$ cat src/rtl/store_m_if.sv
// store_m_if: command, tile handshake and byte write-port bundle for store_m.
// Modports: master drives command/tile inputs; slave is the store_m view.
interface store_m_if #(
  parameter int TILE_WIDTH = 256
);
  logic                  valid_in;
  logic [23:0]           dram_addr;
  logic [19:0]           length;
  logic                  ready_out;
  logic                  busy;
  logic [TILE_WIDTH-1:0] tile_in;
  logic                  tile_valid;
  logic                  tile_ready;
  logic                  mem_we;
  logic [23:0]           mem_addr;
  logic [7:0]            mem_din;
  logic                  valid_out;

  modport master (
    output valid_in, dram_addr, length,
    output tile_in, tile_valid,
    input  ready_out, busy, tile_ready,
    input  mem_we, mem_addr, mem_din,
    input  valid_out
  );

  modport slave (
    input  valid_in, dram_addr, length,
    input  tile_in, tile_valid,
    output ready_out, busy, tile_ready,
    output mem_we, mem_addr, mem_din,
    output valid_out
  );
endinterface

$ cat src/rtl/store_m.sv
// store_m: takes a store command, then serialises TILE_WIDTH-bit tiles
// MSB-byte-first onto a byte-wide write port. Ports: clk, rst, bus (slave).
module store_m #(
  parameter int TILE_WIDTH = 256
) (
  input logic      clk,
  input logic      rst,
  store_m_if.slave bus
);
  localparam int NUM_BYTES = TILE_WIDTH / 8;
  localparam int CW = (NUM_BYTES > 1) ? $clog2(NUM_BYTES) : 1;

  typedef enum logic [1:0] {
    IDLE,
    WAIT_TILE,
    WRITING,
    DONE
  } state_t;

  state_t                state;
  state_t                state_nxt;
  logic [23:0]           cur_addr;
  logic [17:0]           bytes_left;
  logic [CW-1:0]         byte_cnt;
  logic [TILE_WIDTH-1:0] shift;
  logic [17:0]           len_bytes;
  logic                  last_byte;
  logic                  last_in_tile;

  // Round bit length up to whole bytes; the 21-bit sum cannot overflow.
  assign len_bytes =
    18'(({1'b0, bus.length} + 21'd7) >> 3);

  assign last_byte    = (bytes_left == 18'd1);
  assign last_in_tile = (byte_cnt == CW'(NUM_BYTES - 1));

  always_ff @(posedge clk or posedge rst) begin
    if (rst) begin
      state <= IDLE;
    end else begin
      state <= state_nxt;
    end
  end

  always_comb begin
    state_nxt = state;
    unique case (state)
      IDLE: begin
        if (bus.valid_in) begin
          if (len_bytes == 18'd0) begin
            state_nxt = DONE;
          end else begin
            state_nxt = WAIT_TILE;
          end
        end
      end
      WAIT_TILE: begin
        if (bus.tile_valid) begin
          state_nxt = WRITING;
        end
      end
      WRITING: begin
        if (last_byte) begin
          state_nxt = DONE;
        end else if (last_in_tile) begin
          state_nxt = WAIT_TILE;
        end
      end
      DONE: begin
        state_nxt = IDLE;
      end
      default: begin
        state_nxt = IDLE;
      end
    endcase
  end

  // Datapath: command capture, tile load, per-byte shift/advance.
  always_ff @(posedge clk or posedge rst) begin
    if (rst) begin
      cur_addr   <= '0;
      bytes_left <= '0;
      byte_cnt   <= '0;
      shift      <= '0;
    end else begin
      unique case (state)
        IDLE: begin
          if (bus.valid_in) begin
            cur_addr   <= bus.dram_addr;
            bytes_left <= len_bytes;
          end
        end
        WAIT_TILE: begin
          if (bus.tile_valid) begin
            shift    <= bus.tile_in;
            byte_cnt <= '0;
          end
        end
        WRITING: begin
          shift      <= shift << 8;
          cur_addr   <= cur_addr + 24'd1;
          bytes_left <= bytes_left - 18'd1;
          byte_cnt   <= byte_cnt + CW'(1);
        end
        default: begin
        end
      endcase
    end
  end

  // Outputs depend on registered state only; reset clears them at once.
  assign bus.ready_out  = (state == IDLE);
  assign bus.busy       = (state != IDLE);
  assign bus.tile_ready = (state == WAIT_TILE);
  assign bus.mem_we     = (state == WRITING);
  assign bus.valid_out  = (state == DONE);
  assign bus.mem_addr   =
    (state == WRITING) ? cur_addr : 24'd0;
  assign bus.mem_din    =
    (state == WRITING) ? shift[TILE_WIDTH-1 -: 8] : 8'd0;
endmodule

$ cat src/flat_wrapper.sv
// flat-port wrapper written by rule: the top's interface ports become plain ports
module store_m_flat 
#(
  parameter int TILE_WIDTH = 256
)
  (clk, rst, bus_valid_in, bus_dram_addr, bus_length, bus_tile_in, bus_tile_valid, bus_ready_out, bus_busy, bus_tile_ready, bus_mem_we, bus_mem_addr, bus_mem_din, bus_valid_out);
  store_m_if #(.TILE_WIDTH(TILE_WIDTH)) bus_i ();
  input logic clk;
  input logic rst;
  input wire logic [$bits(bus_i.valid_in)-1:0] bus_valid_in;
  input wire logic [$bits(bus_i.dram_addr)-1:0] bus_dram_addr;
  input wire logic [$bits(bus_i.length)-1:0] bus_length;
  input wire logic [$bits(bus_i.tile_in)-1:0] bus_tile_in;
  input wire logic [$bits(bus_i.tile_valid)-1:0] bus_tile_valid;
  output wire logic [$bits(bus_i.ready_out)-1:0] bus_ready_out;
  output wire logic [$bits(bus_i.busy)-1:0] bus_busy;
  output wire logic [$bits(bus_i.tile_ready)-1:0] bus_tile_ready;
  output wire logic [$bits(bus_i.mem_we)-1:0] bus_mem_we;
  output wire logic [$bits(bus_i.mem_addr)-1:0] bus_mem_addr;
  output wire logic [$bits(bus_i.mem_din)-1:0] bus_mem_din;
  output wire logic [$bits(bus_i.valid_out)-1:0] bus_valid_out;
  assign bus_i.valid_in = bus_valid_in;
  assign bus_i.dram_addr = bus_dram_addr;
  assign bus_i.length = bus_length;
  assign bus_i.tile_in = bus_tile_in;
  assign bus_i.tile_valid = bus_tile_valid;
  assign bus_ready_out = bus_i.ready_out;
  assign bus_busy = bus_i.busy;
  assign bus_tile_ready = bus_i.tile_ready;
  assign bus_mem_we = bus_i.mem_we;
  assign bus_mem_addr = bus_i.mem_addr;
  assign bus_mem_din = bus_i.mem_din;
  assign bus_valid_out = bus_i.valid_out;
  store_m #(.TILE_WIDTH(TILE_WIDTH)) u_core (.clk(clk), .rst(rst), .bus(bus_i));
endmodule
$ cat config.mk
export PLATFORM = ihp-sg13g2
export DESIGN_NAME = store_m_flat
export DESIGN_NICKNAME = d
export VERILOG_FILES = /design/src/rtl/store_m_if.sv /design/src/rtl/store_m.sv /design/src/flat_wrapper.sv
export SDC_FILE = /design/constraint.sdc
export NUM_CORES = 1
export LEC_CHECK = 0
export BUFFER_PORTS_ARGS = -buffer_cell sg13g2_buf_2
export CAP_MARGIN = 5
export CORE_UTILIZATION = 40
export CTS_CLUSTER_SIZE = 4
export DETAILED_ROUTE_END_ITERATION = 10
export GPL_ROUTABILITY_DRIVEN = 0
export PLACE_DENSITY = 0.61
export SYNTH_ARGS = -nofsm -noshare
export SYNTH_HDL_FRONTEND = slang
export SYNTH_SLANG_ARGS = --single-unit
$ cat constraint.sdc
create_clock -name clk -period 17.9 [get_ports clk]
set_clock_uncertainty 0.05 [all_clocks]
set_input_delay 0.895 -clock clk [delete_from_list [all_inputs] [get_ports clk]]
set_output_delay 0.895 -clock clk [all_outputs]
set_load 0.1 [all_outputs]
==> out/results.ini <==
[synth]
synth_top_area_cell = dfrbpq_1
ys_top_cells_by_count = 305 x dfrbpq_1, 298 x o21ai_1, 285 x and2_1, 278 x a21oi_1, 270 x nand2_1
ys_seq_area_share_pct = 52.1
yosysMostFrequentCell = dfrbpq_1
synth.top_cell.area_share_pct = 52.1
synth_seq_cells = 305
yosysUniqueCellTypes = 36
avgSynthCellArea_um2 = 15.5
syn_inst = 1848
yosys_most_used_dff = dfrbpq_1
yosysWarnings = 1
synth.cell_area_um2 = 28700
synth_nets = 2152
synth_area_leaders = dfrbpq_1 52%, o21ai_1 9.4%, and2_1 9.0%

[finish]
final_util_pct = 51.6
fillers = 4035
layout-drive-gt1-share_pct = 18.9
syn2layout_area_growth_pct = 27.2
final_net_count = 2669
fin_area_um2 = 36500
antennaDiodeCount = 0

[clocking]
cts-root-buf = buf_8
cts_buffer_depth = 3
cts_resized = 0
cts_setup_buffers = 0
cts_buffers = 94
h-tree-depth = 4
cts.clk_slew.worst_paths_ps = 20
postCtsHoldBufs = 0
cts_tree = done
clock_sink_count = 305
clk_latency_ps = 400

[critical_path]
r2r_slack_ps = 15210
path_cells = inv_2 > nand2_1 > inv_1 > buf_1 > buf_1 > buf_1 > and2_1 > buf_2
critPathBufInv = 6
cp_top_family = buffers and inverters
ff2ff_path_depth = 14
critPathArrivalTime_ps = 1930
crit_required_ps = 16960
crit_path_frequent_cell = buf_1
reg2reg_from = u_core.state[0]$_DFFE_PP0P_
critPathMaxStageDelay_ps = 250
critical_path.endpoint_type = output port
start_kind = flop
cp_slowest_cell = buf_2
reg2reg_to = u_core.shift[140]$_DFFE_PP0P_
crit_fanout = 8
critical_path_class = flop to output port

[worst_hold_path]
hold_depth = 2
whs_endpoint = u_core.shift[252]$_DFFE_PP0P_
hold_path.startpoint = u_core.shift[244]$_DFFE_PP0P_
hp-class = flop to flop

[global_routing]
gr-total-overflow = 0
grt_pass1_wl_mm = 106
track_usage_pct = 9.74
grt_pass1_vias = 15500
antenna_found_initial = 0
grt_max_degree = 17

[floorplanning]
die-height_um = 303
core_area_um2 = 70700
die-area_um2 = 91700
ios = 341
fp-row-count = 70
tap_cells = 0
dieWidth_um = 303
start_util_pct = 40.6

[placement]
io_buffer_count = 340
dpl_cell_area_um2 = 32100
dp.final_hpwl_mm = 55.2

[timing]
setup-tns-final_ps = 0
fmax_mhz = 347
min_period_ps = 2880
worst-slew-pin-transition_ps = 391
rsz0062_at_grt = no
maxSlewViolCount = 0
slew_headroom_pct = 84.4
finalCritPeriodShare_pct = 16.1
drv_fanout = 1
hold_viol_final = 0
setup_viol = 0

[route]
drtAntennaViolNets = 0
vias_per_cell = 6.13
first_pass_iters = 5
route.detailed.drc = 0
drt-initial-drc-count = 715
wirelength_mm = 69.6
vias = 14500
detail_route.wl_per_cell_um = 29.4

[power_and_ir_drop]
p_per_area_nw_per_um2 = 89.4
max-vdd-ir-drop_v = 0.00245
p_total_mw = 3.26
p_leak_nw = 2390

[status]
violations = max-fanout violations
status = finished, violations left

[flow_run]
maxCapViolations = 0

-- routing by layer --
metal,vias up,wire length [um],GRT usage (%)
Metal5,-,0,0
Metal4,0,991,0
Metal3,210,33100,16.6
Metal2,6721,35500,22.9
Metal1,7578,-,-
-- metrics by stage --
stage / worst slack (ps) / hold slack, ps / std cells
3_5_place_dp: 14890 / 221 / 2269
6_report: 15020 / 225 / 2368
3_3_place_gp: 14990 / 216 / 2269
5_1_grt: 14830 / 238 / 2368
4_1_cts: 14960 / 221 / 2368
2_1_floorplan: 11600 / 213 / 1848
-- report_power, final --
part / switching, mW / internal, mW / total, mW
clock: 0.283 / 0.780 / 1.06
sequential: 0.120 / 1.35 / 1.47
combinational: 0.468 / 0.262 / 0.730
total: 0.870 / 2.39 / 3.26
-- placed cells by master, fill, tap and decap left out, types with 3 or more instances in the layout --
| cell | netlist | routed |
|---|---|---|
| a21o_1 | 13 | 13 |
| a21oi_1 | 278 | 278 |
| a221oi_1 | 14 | 14 |
| a22oi_1 | 11 | 11 |
| and2_1 | 285 | 285 |
| and3_1 | 4 | 4 |
| and4_1 | 10 | 10 |
| buf_1 | 79 | 241 |
| buf_16 | 0 | 96 |
| buf_2 | 71 | 340 |
| dfrbpq_1 | 305 | 305 |
| inv_1 | 30 | 31 |
| nand2_1 | 270 | 270 |
| nand2b_1 | 4 | 4 |
| nand3_1 | 32 | 32 |
| nand3b_1 | 4 | 4 |
| nand4_1 | 17 | 17 |
| nor2_1 | 38 | 38 |
| nor2b_1 | 4 | 4 |
| nor3_1 | 22 | 22 |
| nor4_1 | 10 | 10 |
| nor4_2 | 3 | 3 |
| o21ai_1 | 298 | 298 |
| or2_1 | 7 | 7 |
| or3_1 | 3 | 3 |
| xnor2_1 | 9 | 9 |
| xor2_1 | 8 | 8 |
-- logic make-up (layout without fill, tap and decap cells) --
kind of cell	Yosys count	after routing	synth area share (%)
AO/OA/AOI/OAI	614	614	19.9
XOR/XNOR	17	17	0.860
buffers and inverters	191	711	5.53
flip-flops	305	305	52.1
multiplexers	1	1	0.0632
AND/OR/NAND/NOR	720	720	21.6
-- worst max path at each step --
stage | to | cells past startpoint | slack (ps) | startpoint
after floorplan | u_core.byte_cnt[0]$_DFFE_PP0P_ | 1 | 11600 | rst
after global placement | u_core.shift[132]$_DFFE_PP0P_ | 13 | 14990 | bus_tile_valid
after detailed placement | u_core.shift[134]$_DFFE_PP0P_ | 13 | 14890 | bus_tile_valid
after CTS | bus_mem_addr[22] | 8 | 14960 | u_core.state[0]$_DFFE_PP0P_
after global routing | bus_mem_addr[22] | 8 | 14830 | u_core.state[0]$_DFFE_PP0P_
final | bus_mem_addr[22] | 8 | 15020 | u_core.state[0]$_DFFE_PP0P_
-- registers in the layout, summed over array words and instances, names as in the netlist --
| register | cells |
|---|---|
| u_core.byte_cnt | 5 |
| u_core.bytes_left | 18 |
| u_core.cur_addr | 24 |
| u_core.shift | 256 |
| u_core.state | 2 |
-- worst reg2reg max path: cells and delay by family (launching register included) --
family	cells	stage delay [ps]
buffers and inverters	9	1620
DFF	1	230
AOI/OAI and AO/OA	2	120
and+or+nand+nor	3	540
-- area by class of cell --
type / instances / area (um2) / share of cell area [%]
sequential: 305 / 14900 / 40.9
multi-input combinational: 1352 / 12200 / 33.3
timing repair buffer: 581 / 4830 / 13.2
clock buffer: 97 / 4380 / 12.0
inverter: 31 / 171 / 0.467
clock inverter: 2 / 12.7 / 0.0348
Note: power is estimated with default switching activity, not from simulation.
